[config.mk]
export PLATFORM = asap7
export DESIGN_NAME = sound_request_arbiter
export DESIGN_NICKNAME = d
export VERILOG_FILES = /design/src/rtl/sound_request_arbiter.sv
export SDC_FILE = /design/constraint.sdc
export NUM_CORES = 1
export LEC_CHECK = 0
export BUFFER_PORTS_ARGS = -buffer_cell BUFx2_ASAP7_75t_R
export CORE_MARGIN = 0.5
export CORE_UTILIZATION = 55
export CORNER = TC
export DETAILED_ROUTE_END_ITERATION = 10
export GPL_ROUTABILITY_DRIVEN = 0
export GPL_TIMING_DRIVEN = 0
export HOLD_SLACK_MARGIN = 10.0
export MAX_ROUTING_LAYER = M5
export PLACE_DENSITY = 0.79
export SYNTH_ARGS = -nofsm -noshare
export SYNTH_HDL_FRONTEND = slang
export SYNTH_SLANG_ARGS = --single-unit
[constraint.sdc]
# times in ps, capacitances in fF
create_clock -name clk -period 350 [get_ports clk]
set_clock_uncertainty 5 [all_clocks]
set_input_delay 70 -clock clk [delete_from_list [all_inputs] [get_ports clk]]
set_output_delay 70 -clock clk [all_outputs]
set_load 2 [all_outputs]
[src/rtl/sound_request_arbiter.sv]
`default_nettype none
// ============================================================================
// sound_request_arbiter - latches loser/explosion/endgame sound requests and
//                         starts one controller sequence at a time by priority
// Revision: 1.0
// ============================================================================
module sound_request_arbiter #(
    parameter int LOSER_LEN   = 2,
    parameter int EXPL_LEN    = 4,
    parameter int ENDGAME_LEN = 7,
    parameter int GAP_CYCLES  = 2,
    parameter int EXPL_QMAX   = 3
) (
    input  logic       clk,
    input  logic       reset,
    input  logic       OneSecPulse,
    input  logic       req_loser,
    input  logic       req_explosion,
    input  logic       req_endgame,
    input  logic       mute,
    output logic       enable_LOSER_1,
    output logic       enable_EXPLOSION_SOUND_START,
    output logic       enable_ENDGAME_INTRO_1,
    output logic       busy,
    output logic [1:0] active_id,
    output logic [1:0] expl_pending
);

    typedef enum logic [1:0] {
        ST_IDLE  = 2'd0,
        ST_ISSUE = 2'd1,
        ST_PLAY  = 2'd2,
        ST_GAP   = 2'd3
    } state_t;

    localparam logic [1:0] c_ID_NONE    = 2'd0;
    localparam logic [1:0] c_ID_LOSER   = 2'd1;
    localparam logic [1:0] c_ID_EXPL    = 2'd2;
    localparam logic [1:0] c_ID_END     = 2'd3;
    localparam logic [2:0] c_LOSER_LEN  = 3'(LOSER_LEN);
    localparam logic [2:0] c_EXPL_LEN   = 3'(EXPL_LEN);
    localparam logic [2:0] c_END_LEN    = 3'(ENDGAME_LEN);
    localparam logic [1:0] c_GAP_LAST   = 2'(GAP_CYCLES - 1);
    localparam logic [1:0] c_QMAX       = 2'(EXPL_QMAX);

    state_t     r_state;
    logic       r_pend_loser;
    logic       r_pend_end;
    logic [1:0] r_expl_cnt;
    logic [1:0] r_active_id;
    logic [2:0] r_tick_cnt;
    logic [1:0] r_gap_cnt;

    state_t     w_state_nxt;
    logic       w_pend_loser_nxt;
    logic       w_pend_end_nxt;
    logic [1:0] w_expl_nxt;
    logic [1:0] w_id_nxt;
    logic [2:0] w_tick_nxt;
    logic [1:0] w_gap_nxt;
    logic       w_expl_take;
    logic       w_expl_clear;
    logic [2:0] w_len;
    logic [2:0] w_tick_inc;

    always_comb begin
        w_len = c_LOSER_LEN;
        case (r_active_id)
            c_ID_EXPL: w_len = c_EXPL_LEN;
            c_ID_END:  w_len = c_END_LEN;
            default:   w_len = c_LOSER_LEN;
        endcase
    end

    assign w_tick_inc = r_tick_cnt + 3'd1;

    // Incoming requests are folded into the pending view so a request arriving
    // while IDLE is granted in the same cycle.
    always_comb begin
        w_state_nxt      = r_state;
        w_pend_loser_nxt = r_pend_loser | req_loser;
        w_pend_end_nxt   = r_pend_end | req_endgame;
        w_id_nxt         = r_active_id;
        w_tick_nxt       = r_tick_cnt;
        w_gap_nxt        = r_gap_cnt;
        w_expl_take      = 1'b0;
        w_expl_clear     = 1'b0;

        case (r_state)
            ST_IDLE: begin
                if (w_pend_end_nxt || w_pend_loser_nxt || (r_expl_cnt != 2'd0) || req_explosion) begin
                    if (w_pend_end_nxt) begin
                        w_id_nxt         = c_ID_END;
                        w_pend_end_nxt   = 1'b0;
                        w_pend_loser_nxt = 1'b0;
                        w_expl_clear     = 1'b1;
                    end else if (w_pend_loser_nxt) begin
                        w_id_nxt         = c_ID_LOSER;
                        w_pend_loser_nxt = 1'b0;
                    end else begin
                        w_id_nxt         = c_ID_EXPL;
                        w_expl_take      = 1'b1;
                    end
                    w_gap_nxt   = 2'd0;
                    w_tick_nxt  = 3'd0;
                    w_state_nxt = mute ? ST_GAP : ST_ISSUE;
                end
            end
            ST_ISSUE: begin
                w_tick_nxt  = 3'd0;
                w_state_nxt = ST_PLAY;
            end
            ST_PLAY: begin
                if (OneSecPulse) begin
                    w_tick_nxt = w_tick_inc;
                    if (w_tick_inc == w_len) begin
                        w_gap_nxt   = 2'd0;
                        w_state_nxt = ST_GAP;
                    end
                end
            end
            ST_GAP: begin
                if (r_gap_cnt == c_GAP_LAST) begin
                    w_id_nxt    = c_ID_NONE;
                    w_state_nxt = ST_IDLE;
                end else begin
                    w_gap_nxt = r_gap_cnt + 2'd1;
                end
            end
            default: w_state_nxt = ST_IDLE;
        endcase
    end

    // A request and a consume in the same cycle cancel out.
    always_comb begin
        w_expl_nxt = r_expl_cnt;
        if (w_expl_clear) begin
            w_expl_nxt = 2'd0;
        end else if (w_expl_take && !req_explosion) begin
            w_expl_nxt = r_expl_cnt - 2'd1;
        end else if (!w_expl_take && req_explosion && (r_expl_cnt != c_QMAX)) begin
            w_expl_nxt = r_expl_cnt + 2'd1;
        end
    end

    always_ff @(posedge clk or posedge reset) begin
        if (reset) begin
            r_state      <= ST_IDLE;
            r_pend_loser <= 1'b0;
            r_pend_end   <= 1'b0;
            r_expl_cnt   <= 2'd0;
            r_active_id  <= c_ID_NONE;
            r_tick_cnt   <= 3'd0;
            r_gap_cnt    <= 2'd0;
        end else begin
            r_state      <= w_state_nxt;
            r_pend_loser <= w_pend_loser_nxt;
            r_pend_end   <= w_pend_end_nxt;
            r_expl_cnt   <= w_expl_nxt;
            r_active_id  <= w_id_nxt;
            r_tick_cnt   <= w_tick_nxt;
            r_gap_cnt    <= w_gap_nxt;
        end
    end

    assign enable_LOSER_1               = (r_state == ST_ISSUE) && (r_active_id == c_ID_LOSER);
    assign enable_EXPLOSION_SOUND_START = (r_state == ST_ISSUE) && (r_active_id == c_ID_EXPL);
    assign enable_ENDGAME_INTRO_1       = (r_state == ST_ISSUE) && (r_active_id == c_ID_END);
    assign busy                         = (r_state != ST_IDLE);
    assign active_id                    = r_active_id;
    assign expl_pending                 = r_expl_cnt;

    a_enable_onehot: assert property (@(posedge clk) disable iff (reset)
        $onehot0({enable_LOSER_1, enable_EXPLOSION_SOUND_START, enable_ENDGAME_INTRO_1}));

    a_enable_single_cycle: assert property (@(posedge clk) disable iff (reset)
        (enable_LOSER_1 || enable_EXPLOSION_SOUND_START || enable_ENDGAME_INTRO_1) |=>
        !(enable_LOSER_1 || enable_EXPLOSION_SOUND_START || enable_ENDGAME_INTRO_1));

endmodule
`default_nettype wire

[asap7_excerpts/config.mk]
# From asap7/config.mk (excerpt)
# A value set with ?= is a default, which the design's own settings replace.
export DONT_USE_CELLS          = *x1p*_ASAP7* *xp*_ASAP7*
export DONT_USE_CELLS          += SDF* ICG*
export MIN_ROUTING_LAYER       ?= M2
export MIN_CLK_ROUTING_LAYER   ?= M4
export MAX_ROUTING_LAYER       ?= M7
[asap7_excerpts/tech.lef]
# From asap7/lef/asap7_tech_1x_201209.lef (excerpt)
LAYER M2
  TYPE ROUTING ;
  DIRECTION HORIZONTAL ;
  WIDTH 0.018 ;
  PITCH 0.045 0.036 ;
END M2
LAYER M3
  TYPE ROUTING ;
  DIRECTION VERTICAL ;
  PITCH 0.036 ;
  WIDTH 0.018 ;
END M3
LAYER M4
  TYPE ROUTING ;
  DIRECTION HORIZONTAL ;
  PITCH 0.048 ;
  WIDTH 0.024 ;
END M4
LAYER M5
  TYPE ROUTING ;
  DIRECTION VERTICAL ;
  PITCH 0.048 ;
  WIDTH 0.024 ;
END M5
LAYER M6
  TYPE ROUTING ;
  DIRECTION HORIZONTAL ;
  PITCH 0.064 ;
  WIDTH 0.032 ;
END M6
LAYER M7
  TYPE ROUTING ;
  DIRECTION VERTICAL ;
  PITCH 0.064 ;
  WIDTH 0.032 ;
  TYPE ROUTING ;
  DIRECTION VERTICAL ;
END M7
# From asap7/lef/asap7sc7p5t_28_R_1x_220121a.lef (excerpt)
SITE asap7sc7p5t
  CLASS CORE ;
  SIZE 0.054 BY 0.270 ;
END asap7sc7p5t
[asap7_excerpts/setRC.tcl]
# From asap7/setRC.tcl (excerpt)
# kohm/um and fF/um, for estimates until the routed wires are extracted.
set_layer_rc -layer M2 -resistance 4.62311E-02 -capacitance 1.84542E-01
set_layer_rc -layer M3 -resistance 3.63251E-02 -capacitance 1.53955E-01
set_layer_rc -layer M4 -resistance 2.03083E-02 -capacitance 1.89434E-01
set_layer_rc -layer M5 -resistance 1.93005E-02 -capacitance 1.71593E-01
set_layer_rc -layer M6 -resistance 1.18619E-02 -capacitance 1.76146E-01
set_layer_rc -layer M7 -resistance 1.25311E-02 -capacitance 1.47030E-01
set_wire_rc -signal -resistance 3.23151E-02 -capacitance 1.73323E-01
set_wire_rc -clock -resistance 5.13971E-02 -capacitance 1.44549E-01
[asap7_excerpts/cells.lib]
/* Excerpt of the cell library that the flow read, with its values unchanged. Cells: for some kinds
   of gate, the type with the most instances after synthesis of run 1. Some cells of the worst setup
   path after layout of run 1 are included. Some of that path's arcs have their delay table, with
   only the index points near the path's slews and loads. The other tables are samples, cut to their
   first index points. Units and nominal conditions, the same in each file, are given once. Other
   cells, attributes and tables are omitted. */
/* asap7/lib/NLDM/asap7sc7p5t_AO_RVT_TT_nldm_211120.lib.gz */
library (asap7sc7p5t_AO_RVT_TT_nldm_211120) {
  delay_model : table_lookup;
  capacitive_load_unit (1,ff);
  leakage_power_unit : "1pW";
  time_unit : "1ps";
  voltage_unit : "1V";
  nom_temperature : 25;
  nom_voltage : 0.7;
  operating_conditions (PVT_0P7V_25C) {
    process : 1;
    temperature : 25;
    voltage : 0.7;
  }
  power_lut_template (power_template_7x7_x1) {
    variable_1 : input_transition_time;
    variable_2 : total_output_net_capacitance;
  }
  cell (AO21x1_ASAP7_75t_R) {
    area : 0.08748;
    leakage_power () {
      value : 121.333;
    }
    pin (Y) {
      direction : output;
      function : "(A1 * A2) + (B)";
      internal_power () {
        related_pin : "B";
        when : "(!A1 * !A2)";
        rise_power (power_template_7x7_x1) {
          index_1 ("5, 10, 20");
          index_2 ("0.72, 1.44, 2.88");
          values ( \
            "0.101072, 0.105126, 0.108445", \
            "0.096912, 0.100737, 0.104178", \
            "0.092836, 0.0960597, 0.100402" \
          );
        }
      }
    }
    pin (A1) {
      direction : input;
      capacitance : 0.556025;
      rise_capacitance : 0.556025;
      fall_capacitance : 0.547479;
    }
    pin (A2) {
      direction : input;
      capacitance : 0.57002;
      rise_capacitance : 0.57002;
      fall_capacitance : 0.56961;
    }
    pin (B) {
      direction : input;
      capacitance : 0.570737;
      rise_capacitance : 0.56451;
      fall_capacitance : 0.570737;
    }
  }
}
/* asap7/lib/NLDM/asap7sc7p5t_INVBUF_RVT_TT_nldm_220122.lib.gz */
library (asap7sc7p5t_INVBUF_RVT_TT_nldm_211120) {
  lu_table_template (delay_template_7x7_x1) {
    variable_1 : input_net_transition;
    variable_2 : total_output_net_capacitance;
  }
  cell (BUFx2_ASAP7_75t_R) {
    area : 0.0729;
    pin (Y) {
      direction : output;
      function : "A";
      timing () {
        related_pin : "A";
        timing_sense : positive_unate;
        timing_type : combinational;
        cell_fall (delay_template_7x7_x1) {
          index_1 ("20, 40");
          index_2 ("5.76, 11.52, 23.04");
          values ( \
            "32.0155, 41.7962, 60.6564", \
            "38.7057, 48.4234, 67.1997" \
          );
        }
      }
    }
    pin (A) {
      direction : input;
      capacitance : 0.534279;
      rise_capacitance : 0.534279;
      fall_capacitance : 0.53423;
    }
  }
  cell (INVx1_ASAP7_75t_R) {
    area : 0.04374;
    leakage_power () {
      value : 51.1588;
    }
    pin (Y) {
      direction : output;
      function : "!A";
      timing () {
        related_pin : "A";
        timing_sense : negative_unate;
        timing_type : combinational;
        cell_rise (delay_template_7x7_x1) {
          index_1 ("20, 40");
          index_2 ("0.72, 1.44, 2.88");
          values ( \
            "11.5932, 15.2686, 21.1646", \
            "15.6899, 20.6986, 28.2361" \
          );
        }
      }
    }
    pin (A) {
      direction : input;
      capacitance : 0.619928;
      rise_capacitance : 0.619928;
      fall_capacitance : 0.619647;
    }
  }
}
/* asap7/lib/NLDM/asap7sc7p5t_SEQ_RVT_TT_nldm_220123.lib */
library (asap7sc7p5t_SEQ_RVT_TT_nldm_220123) {
  lu_table_template (delay_template_7x7) {
    variable_1 : input_net_transition;
    variable_2 : total_output_net_capacitance;
  }
  power_lut_template (passive_power_template_7x1) {
    variable_1 : input_transition_time;
  }
  cell (DFFASRHQNx1_ASAP7_75t_R) {
    area : 0.37908;
    leakage_power () {
      value : 288.555;
    }
    pin (QN) {
      direction : output;
      function : "IQN";
      timing () {
        related_pin : "CLK";
        timing_sense : non_unate;
        timing_type : rising_edge;
        cell_fall (delay_template_7x7) {
          index_1 ("20, 40, 80");
          index_2 ("1.44, 2.88");
          values ( \
            "63.2169, 72.3062", \
            "68.8819, 77.9739", \
            "77.1001, 86.1947" \
          );
        }
      }
    }
    pin (CLK) {
      direction : input;
      capacitance : 0.462899;
      rise_capacitance : 0.462899;
      fall_capacitance : 0.461096;
      internal_power () {
        when : "(!D * !RESETN * !SETN * !QN)";
        rise_power (passive_power_template_7x1) {
          index_1 ("5, 10");
          values ( \
            "0.267014, 0.264108" \
          );
        }
      }
    }
    pin (D) {
      direction : input;
      capacitance : 0.561679;
      rise_capacitance : 0.561679;
      fall_capacitance : 0.558755;
    }
    pin (RESETN) {
      direction : input;
      capacitance : 0.73979;
      rise_capacitance : 0.73979;
      fall_capacitance : 0.737324;
    }
    pin (SETN) {
      direction : input;
      capacitance : 1.07945;
      rise_capacitance : 1.07724;
      fall_capacitance : 1.07945;
    }
    ff (IQN,IQNN) {
      clear : "!SETN";
      clocked_on : "CLK";
      next_state : "!D";
      preset : "!RESETN";
    }
  }
}
/* asap7/lib/NLDM/asap7sc7p5t_SIMPLE_RVT_TT_nldm_211120.lib.gz */
library (asap7sc7p5t_SIMPLE_RVT_TT_nldm_211120) {
  lu_table_template (delay_template_7x7_x1) {
    variable_1 : input_net_transition;
    variable_2 : total_output_net_capacitance;
  }
  cell (AND3x1_ASAP7_75t_R) {
    area : 0.08748;
    leakage_power () {
      value : 100.76;
    }
    pin (Y) {
      direction : output;
      function : "(A * B * C)";
    }
    pin (A) {
      direction : input;
      capacitance : 0.589755;
      rise_capacitance : 0.589102;
      fall_capacitance : 0.589755;
    }
    pin (B) {
      direction : input;
      capacitance : 0.553015;
      rise_capacitance : 0.553015;
      fall_capacitance : 0.541101;
    }
    pin (C) {
      direction : input;
      capacitance : 0.55229;
      rise_capacitance : 0.55229;
      fall_capacitance : 0.539277;
    }
  }
  cell (AND4x1_ASAP7_75t_R) {
    area : 0.10206;
    pin (Y) {
      direction : output;
      function : "(A * B * C * D)";
      timing () {
        related_pin : "A";
        timing_sense : positive_unate;
        timing_type : combinational;
        cell_rise (delay_template_7x7_x1) {
          index_1 ("20, 40");
          index_2 ("0.72, 1.44");
          values ( \
            "30.1695, 34.3027", \
            "35.3455, 39.5415" \
          );
        }
      }
    }
    pin (A) {
      direction : input;
      capacitance : 0.59462;
      rise_capacitance : 0.593463;
      fall_capacitance : 0.59462;
    }
    pin (B) {
      direction : input;
      capacitance : 0.552521;
      rise_capacitance : 0.552521;
      fall_capacitance : 0.541169;
    }
    pin (C) {
      direction : input;
      capacitance : 0.549304;
      rise_capacitance : 0.549304;
      fall_capacitance : 0.53609;
    }
    pin (D) {
      direction : input;
      capacitance : 0.567779;
      rise_capacitance : 0.567779;
      fall_capacitance : 0.554802;
    }
  }
}
# Use of the excerpt's cells after synthesis of run 1
# synth_cells_by_type
cell,n,total_area_um2
INVx1,19,0.831
DFFASRHQNx1,13,4.928
AO21x1,10,0.875
AND3x1,8,0.700
AND4x1,5,0.510
BUFx2,2,0.146
types not in the excerpt (15),43,4.155
total,100,12.145

# Slew, load and delay along the final worst setup path of run 1
# With extracted wires. A load is pins plus wire; the timer also models wire resistance, so a delay can differ from the table's value at that load.
# layout_launch
path_kind,reg-to-output
launch_clock_arrival_ps,40.4
# layout_path_arcs
cell,pins,edges,input_wire_delay_ps,input_slew_ps,output_load_fF,cell_delay_ps,out_arrival_ps
DFFASRHQNx1,CLK->QN,rise->fall,0.0,22.7,2.40,69.8,110.2
BUFx2,A->Y,fall->fall,0.4,35.6,7.60,39.9,150.5
INVx1,A->Y,fall->rise,0.6,32.0,2.64,24.2,175.4
AND4x1,A->Y,rise->rise,0.1,30.5,0.60,32.2,207.6
BUFx2,A->Y,rise->rise,0.0,13.7,2.15,21.7,229.3
# layout_capture
arrival_time_ps,229.5
required_time_ps,275.0
path_slack_ps,45.5

==> results.cfg, run 1 <==
[status]
status = finished clean

[route]
wl_per_cell_um = 1.256
route.m3.wl_um = 106
drt-initial-drc-count = 17
wl_m4_um = 13
routed_wl_um = 206
dr.pass1.iters = 3
ant_nets = 0
vias_per_cell = 5.774
vias = 947
wl_m2_um = 80
drc_errors = 0

[floorplan]
die-area_um2 = 32.48
rows = 17
io_pins = 15
die_h_um = 5.699
start_util = 0.5698
die_w_um = 5.699
coreArea_um2 = 21.32

[synthesis]
avgSynthCellArea_um2 = 0.1215
synth_seq_cells = 13
syn_inst = 100
synth.area.top_cells = DFFASRHQNx1, AO21x1, INVx1
synth_top_area_frac = 0.4058
yosys_warnings = 1
synth_top_cell_by_area = DFFASRHQNx1
netlist_area_um2 = 12.15
synth.distinct_cells = 21
ys_seq_area_frac = 0.4058

[clock_network]
post-cts-setup-buffer-count = 0
cts_buffers = 3
cts_tree = built
cts_resized = 0
hold_buffers = 0
cts_root_buffer = BUFx2
clock_latency_ps = 41
clock_path_buffers = 2
htree_num_levels = 1
clk_pin_slew_ps = 24
cts_sinks = 13

[sta]
worst_slack_ps = 45.48
setup-tns-final_ps = 0
maxSlewViolCount = 0
max_freq_mhz = 3284
setup_viol = 0
rsz0062_at_grt = false
fin_crit_sh = 0.8701
maxSlewHeadroom = 0.6448
finalHoldViolations = 0
min_period_ps = 304.5
worst_pin_slew_ps = 113.7

[grt]
grt_usage = 0.1153
grt_overflow = 0
grt_pass1_wl_um = 338
grt_max_degree = 14
grt_pass1_vias = 880

[finish]
areaGrowthSynthToFinish_pct = 23.29
antennaDiodeCount = 0
final_nets = 138
drive_gt1_frac = 0.2923
instances_no_fill = 164

[pwr]
powerDensity_nw_per_um2 = 15960
p_comb_frac = 0.532
p_sw_uw = 96.27
p_leak_uw = 0.009753
ir_drop_uv = 6735
p_clk_frac = 0.106
p_int_uw = 142.6
pwr-share-seq = 0.362
netSwitchingFraction = 0.4029

[critical_path]
cp-end-kind = output port
crit_path_max_fanout = 10
crit_type = register to output port
cp.required_ps = 275
cp-start-kind = register
crit_arrival_ps = 230

[job]
drv_cap = 0

[placement]
numPortBuffers = 14
dpl_worst_slack_ps = 81.68
place_inst = 160
dp_hpwl_um = 160.1

[worst_hold_path]
holdCritPathClass = input port to async pin
[through the flow]
stage / power [uW] / hold WS, ps / util / area, um2
floorplan: 191.6 / 64.90 / - / 12.67
global placement: 212.3 / 67.48 / 0.6888 / 14.68
detailed placement: 214.0 / 69.67 / 0.6888 / 14.68
CTS: 239.1 / 45.10 / 0.7025 / 14.97
global route: 248.5 / 45.62 / 0.7025 / 14.97
finish: 238.9 / 45.57 / 0.7025 / 14.97
[power groups by stage]
stage	Sequential, uW	Combinational (uW)	Clock, uW
6_report	86.4	127	25.4
4_1_cts	86.4	127	25.9
2_1_floorplan	85.1	106	0
3_5_place_dp	87.8	126	0
5_1_grt	88.0	133	27.6
3_3_place_gp	87.3	125	0
[state kept, by name, summed over array words and instances, names as in the netlist]
name	cells
active_id	2
expl_pending	2
r_gap_cnt	2
r_pend_end	1
r_pend_loser	1
r_state	2
r_tick_cnt	3
[final cells by class]
type,count,area [um2]
Buffer,2,0.1458
Clock buffer,4,0.2916
Fill cell,143,6.342
Inverter,20,0.8894
Multi-Input combinational cell,64,6.138
Sequential cell,13,4.928
Tap cell,34,0.9914
Tie cell,13,0.5686
Timing Repair Buffer,14,1.021
[synthesized netlist by cell type (all sizes together)]
library cell / count
AO21: 10
OR5: 1
AND2: 6
OR2: 3
AO22: 1
OA21: 5
TIEHI: 1
NOR2: 4
AO32: 3
OA211: 3
AND5: 1
NAND2: 6
OR3: 2
DFFASRHQN: 13
INV: 20
OR4: 4
OAI21: 2
AND3: 8
BUF: 2
AND4: 5
[routing by layer]
metal	vias to the layer above	track usage	share of wire
M1	391	-	-
M2	509	0.1943	0.39
M5	0	0.03524	0.024
M7	-	-	0
M4	9	0.02279	0.063
M6	0	-	0
M3	38	0.1829	0.51
[worst max-delay path, stage by stage, from the launching register on]
cell and delay [ps]:
DFFASRHQNx1 70, BUFx2 40, INVx1 24, AND4x1 32, BUFx2 22
[cells in the final DEF (no fill, tap or decap)]
cell         Yosys  final
AND2x2           6      6
AND3x1           8      8
AND4x1           5      5
AND5x1           1      1
AO21x1          10     10
AO22x1           1      1
AO32x1           3      3
BUFx2            2     20
DFFASRHQNx1     13     13
INVx1           19     19
INVx2            1      1
NAND2x1          6      6
NOR2x1           4      4
OA211x2          3      3
OA21x2           5      5
OAI21x1          2      2
OR2x2            3      3
OR3x1            2      2
OR4x1            4      4
OR5x1            1      1
TIEHIx1          1     13
[worst paths after layout]
kind | from | endpoint | slack (ps) | cells after the start
setup / recovery | r_state[0] | enable_EXPLOSION_SOUND_START | 45 | 4
hold / removal | reset | r_tick_cnt[0] | 46 | 2
setup reg to reg | r_tick_cnt[0] | r_gap_cnt[0] | 76 | 5
hold reg to reg | r_gap_cnt[1] | r_gap_cnt[1] | 69 | 2
max in group asynchronous | reset | r_state[0] | 269 | 2
min in group clk | mute | r_state[1] | 60 | 3
[cell families after synthesis]
group	count (synthesis)	synth area share
AOI/OAI and AO/OA	24	0.2017
buffers and inverters	22	0.08523
DFF	13	0.4058
other	1	0.003601
and+or+nand+nor	40	0.3037
No activity file was read; power rests on OpenSTA's default activity.
==> run 2: changes to the inputs <==
- CELL_PAD_IN_SITES_DETAIL_PLACEMENT: unset -> 1
- CELL_PAD_IN_SITES_GLOBAL_PLACEMENT: unset -> 1
- CORE_UTILIZATION: 55 -> 43
- PLACE_DENSITY: 0.79 -> unset
- PLACE_DENSITY_LB_ADDON: unset -> 0.1
==> run 2 against run 1 <==
  * Combinational power is essentially flat
  * Non-clock buffer count stayed put
  * Design area increased by 1.7%
  * Global-route usage is 0.56 points lower
  * Sequential cell count unchanged
  * Power increased by 5.2%
  * Count of clock-buffer cells in the layout did not move
  * Critical path depth stayed put
  * Largest power group unchanged
  * Highest routed layer unchanged
==> results.cfg, run 2 (synthesis results as in run 1) <==
[route]
ant_nets = 0
drc_errors = 0
vias = 995
wl_per_cell_um = 1.512
drt-initial-drc-count = 47
routed_wl_um = 254
route.m3.wl_um = 137
wl_m2_um = 94
vias_per_cell = 5.923
wl_m4_um = 14
dr.pass1.iters = 2

[critical_path]
reg2reg_depth = 5
slowest_delay_ps = 71
cp-start-kind = register
crit_arrival_ps = 234
crit_path_max_fanout = 10
crit_chain = BUFx2 > INVx1 > AND4x1 > BUFx2
r2r_setup_slack_ps = 76
cp-end-kind = output port
cp.required_ps = 275
crit_path_frequent_cell = BUFx2
r2r-end = r_gap_cnt[0]
slowest_stage = DFFASRHQNx1
crit_type = register to output port
reg2reg_from = r_tick_cnt[0]

[sta]
worst_slack_ps = 41.16
setup-tns-final_ps = 0
maxSlewHeadroom = 0.6404
finalHoldViolations = 0
hold_ws_ps = 43.74
worst_pin_slew_ps = 115.1
maxSlewViolCount = 0
rsz0062_at_grt = false
max_freq_mhz = 3238
min_period_ps = 308.8
setup_viol = 0
fin_crit_sh = 0.8824

[floorplan]
start_util = 0.4520
io_pins = 15
die-area_um2 = 39.87
die_h_um = 6.314
die_w_um = 6.314
rows = 19
coreArea_um2 = 26.87

[finish]
max_flop_register = r_tick_cnt
final_nets = 138
drive_gt1_frac = 0.2923
fill_cells = 218
largest_reg_flops = 3
areaGrowthSynthToFinish_pct = 25.33
antennaDiodeCount = 0
final_cell_mix = BUFx2, INVx1, DFFASRHQNx1, TIEHIx1, AO21x1

[pwr]
p_leak_uw = 0.009992
pwr-share-seq = 0.344
netSwitchingFraction = 0.3965
p_sw_uw = 99.68
powerDensity_nw_per_um2 = 16520
p_clk_frac = 0.144
p_int_uw = 151.7
power_uw = 251.4
p_comb_frac = 0.512
ir_drop_uv = 5286

[grt]
grt_pass1_wl_um = 425
grt_pass1_vias = 1002
grt_max_degree = 14
grt_usage = 0.1097
grt_overflow = 0

[clock_network]
htree_num_levels = 1
clock_latency_ps = 43
cts_buffers = 3
clk_pin_slew_ps = 27
hold_buffers = 0
post-cts-setup-buffer-count = 0
cts_sinks = 13
cts_resized = 0
cts_tree = built
cts_root_buffer = BUFx2
clock_path_buffers = 2

[status]
status = finished clean

[worst_hold_path]
holdCritPathClass = input port to async pin

[placement]
dpl_worst_slack_ps = 77.44
numPortBuffers = 14
dp_hpwl_um = 197.9

[job]
drv_cap = 0
## run 2: cell count changes in the layout (fill, tap and decap cells not counted)
cell,delta
BUFx10,+1
BUFx2,-1
## run 2: per-layer routing
metal,share of wire,global-route usage
M2,0.37,0.1791
M3,0.54,0.1739
M4,0.055,0.02583
M5,0.028,0.03401
M6,0,-
M7,0,-
## run 2: how the worst max path moves through the flow
stage	end	slack, ps	cells after the start	from
after global placement	r_gap_cnt[0]	79	6	req_explosion
after detailed placement	r_gap_cnt[0]	77	6	req_explosion
after floorplan	r_gap_cnt[0]	92	5	r_tick_cnt[0]
after global routing	enable_LOSER_1	32	4	r_state[0]
after CTS	enable_EXPLOSION_SOUND_START	40	4	r_state[0]
final	enable_EXPLOSION_SOUND_START	41	4	r_state[0]
## run 2: power by group through the flow
stage / sequential [uW] / clock [uW] / combinational [uW]
after detailed placement: 88.1 / 0 / 129
final: 86.5 / 36.2 / 129
after floorplan: 85.1 / 0 / 106
after CTS: 86.9 / 36.7 / 129
after global placement: 87.4 / 0 / 125
after global routing: 88.0 / 38.3 / 136
## run 2: per-stage QoR
stage / cells / utilization / cell area (um2)
2_1_floorplan: 112 / - / 12.67
3_3_place_gp: 164 / 0.5507 / 14.80
3_5_place_dp: 164 / 0.5507 / 14.80
4_1_cts: 168 / 0.5665 / 15.22
5_1_grt: 168 / 0.5665 / 15.22
6_report: 168 / 0.5665 / 15.22
## run 2: final cells by class
type / count / area, um2 / area share
buffer: 2 / 0.1458 / 0.009579
clock buffer: 4 / 0.4228 / 0.02778
inverter: 20 / 0.8894 / 0.05843
multi-input combinational: 64 / 6.138 / 0.4033
sequential: 13 / 4.928 / 0.3238
tap: 38 / 1.108 / 0.07280
tie: 13 / 0.5686 / 0.03736
timing repair buffer: 14 / 1.021 / 0.06705
## run 2: worst max-delay path, delay by kind of cell (launching register included)
family,cells,cell delay (ps)
simple gates,1,32
buf+inv,3,87
flops,1,71
==> run 3: changes to the inputs <==
==> constraint.sdc (replaced) <==
# times in ps, capacitances in fF
create_clock -name clk -period 290 [get_ports clk]
set_clock_uncertainty 5 [all_clocks]
set_input_delay 43.5 -clock clk [delete_from_list [all_inputs] [get_ports clk]]
set_output_delay 43.5 -clock clk [all_outputs]
set_load 2 [all_outputs]
==> run 3 against run 2 <==
  * Via count is 1.0% lower
  * Critical path depth stayed put
  * Routed wire length is 0.39% lower
  * Non-clock buffer count stayed put
  * Global-route usage stayed put
  * Sequential share of layout area hardly changed
  * Cell count stayed put
  * Largest cell class unchanged
  * Largest power group unchanged
  * Highest routed layer unchanged
==> results.cfg, run 3 (synthesis results as in run 1) <==
[clock_network]
cts_tree = built
cts_buffers = 3
cts_sinks = 13
htree_num_levels = 1
cts_root_buffer = BUFx2
clock_path_buffers = 2
clk_pin_slew_ps = 27
clock_latency_ps = 43

[route]
ant_nets = 0
vias_per_cell = 5.863
wl_m4_um = 14
route.m3.wl_um = 137
routed_wl_um = 253
wl_per_cell_um = 1.506
dr.pass1.iters = 2
drt-initial-drc-count = 53
drc_errors = 0
vias = 985
wl_m2_um = 94

[floorplan]
die_w_um = 6.314
coreArea_um2 = 26.87
rows = 19
start_util = 0.4520
die-area_um2 = 39.87
io_pins = 15
die_h_um = 6.314

[sta]
setup-tns-final_ps = 0
maxSlewHeadroom = 0.6413
hold_ws_ps = 17.22
worst_pin_slew_ps = 114.8
setup_viol = 0
max_freq_mhz = 3648
rsz0062_at_grt = false
fin_crit_sh = 0.9451
finalHoldViolations = 0
maxSlewViolCount = 0
min_period_ps = 274.1

[pwr]
p_leak_uw = 0.01003
powerDensity_nw_per_um2 = 19950
ir_drop_uv = 6430

[critical_path]
cp-end-kind = output port
crit_arrival_ps = 226
r2r-end = r_gap_cnt[0]
cp-start-kind = register
r2r_setup_slack_ps = 16
setup.worst_path.start = r_state[0]
crit_path_max_fanout = 10
reg2reg_depth = 5
cp.required_ps = 242
reg2reg_from = r_tick_cnt[0]
endpoint = enable_EXPLOSION_SOUND_START
crit_type = register to output port

[finish]
drive_gt1_frac = 0.2923
antennaDiodeCount = 0
largest_reg_flops = 3
max_flop_register = r_tick_cnt
instances_no_fill = 168
multi_input_area_um2 = 6.138
final_cell_mix = INVx1, BUFx2, DFFASRHQNx1, TIEHIx1, AO21x1
final_common_cell = INVx1
final_nets = 138
areaGrowthSynthToFinish_pct = 25.45
fill_cells = 219
regArea_um2 = 4.928

[worst_hold_path]
holdCritPathClass = input port to async pin

[placement]
dp_hpwl_um = 197.9
place_inst = 164
numPortBuffers = 14

[grt]
grt_usage = 0.1097
grt_pass1_wl_um = 425
grt_max_degree = 14
grt_overflow = 0
grt_pass1_vias = 1002

[job]
drv_cap = 0

[status]
status = finished clean
==> run 3: layer usage <==
metal	global-route usage	up-vias	share of wire
M7	-	-	0
M6	-	0	0
M5	0.03401	0	0.028
M4	0.02583	10	0.055
M3	0.1739	42	0.54
M2	0.1791	542	0.37
M1	-	391	-
==> run 3: how the worst min path moves through the flow <==
stage,slack (ps),end
after floorplan,44,active_id[0]
after global placement,68,expl_pending[0]
after detailed placement,69,r_state[0]
after CTS,18,r_gap_cnt[0]
after global routing,17,r_state[0]
final,17,r_gap_cnt[1]
==> run 3: what timing repair did <==
action / CTS / global route
endpoints found under the setup margin: 0 / 2
hold buffers: 0 / 0
gates resized for setup: 0 / 1
setup buffers: 0 / 0
==> run 3: power by group <==
part           internal (uW)  switching [uW]  total [uW]
clock network           25.0            18.7        43.7
logic                   77.3            78.6         156
registers               81.6            22.8         104
total                    184             120         304
==> run 3: area by class of cell <==
cell class / count / area share
multi-input combinational: 64 / 0.4029
buffer: 2 / 0.01053
timing repair buffer: 14 / 0.06699
tap: 38 / 0.07273
clock buffer: 4 / 0.02775
inverter: 20 / 0.05837
sequential: 13 / 0.3234
tie: 13 / 0.03732
==> run 3: stage by stage <==
stage               utilization  cell area (um2)  power (uW)  setup WS [ps]
floorplan                     -            12.67       231.2          32.16
global placement         0.5507            14.80       256.9          23.75
detailed placement       0.5507            14.80       261.9          19.60
CTS                      0.5665            15.22       305.2          6.515
global route             0.5670            15.24       317.2          5.919
finish                   0.5670            15.24       303.9          15.91
==> run 3: critical path, stage by stage, from the launching register on <==
cell and delay [ps]:
DFFASRHQNx1 71, BUFx3 35, INVx1 22, AND4x1 32, BUFx2 22
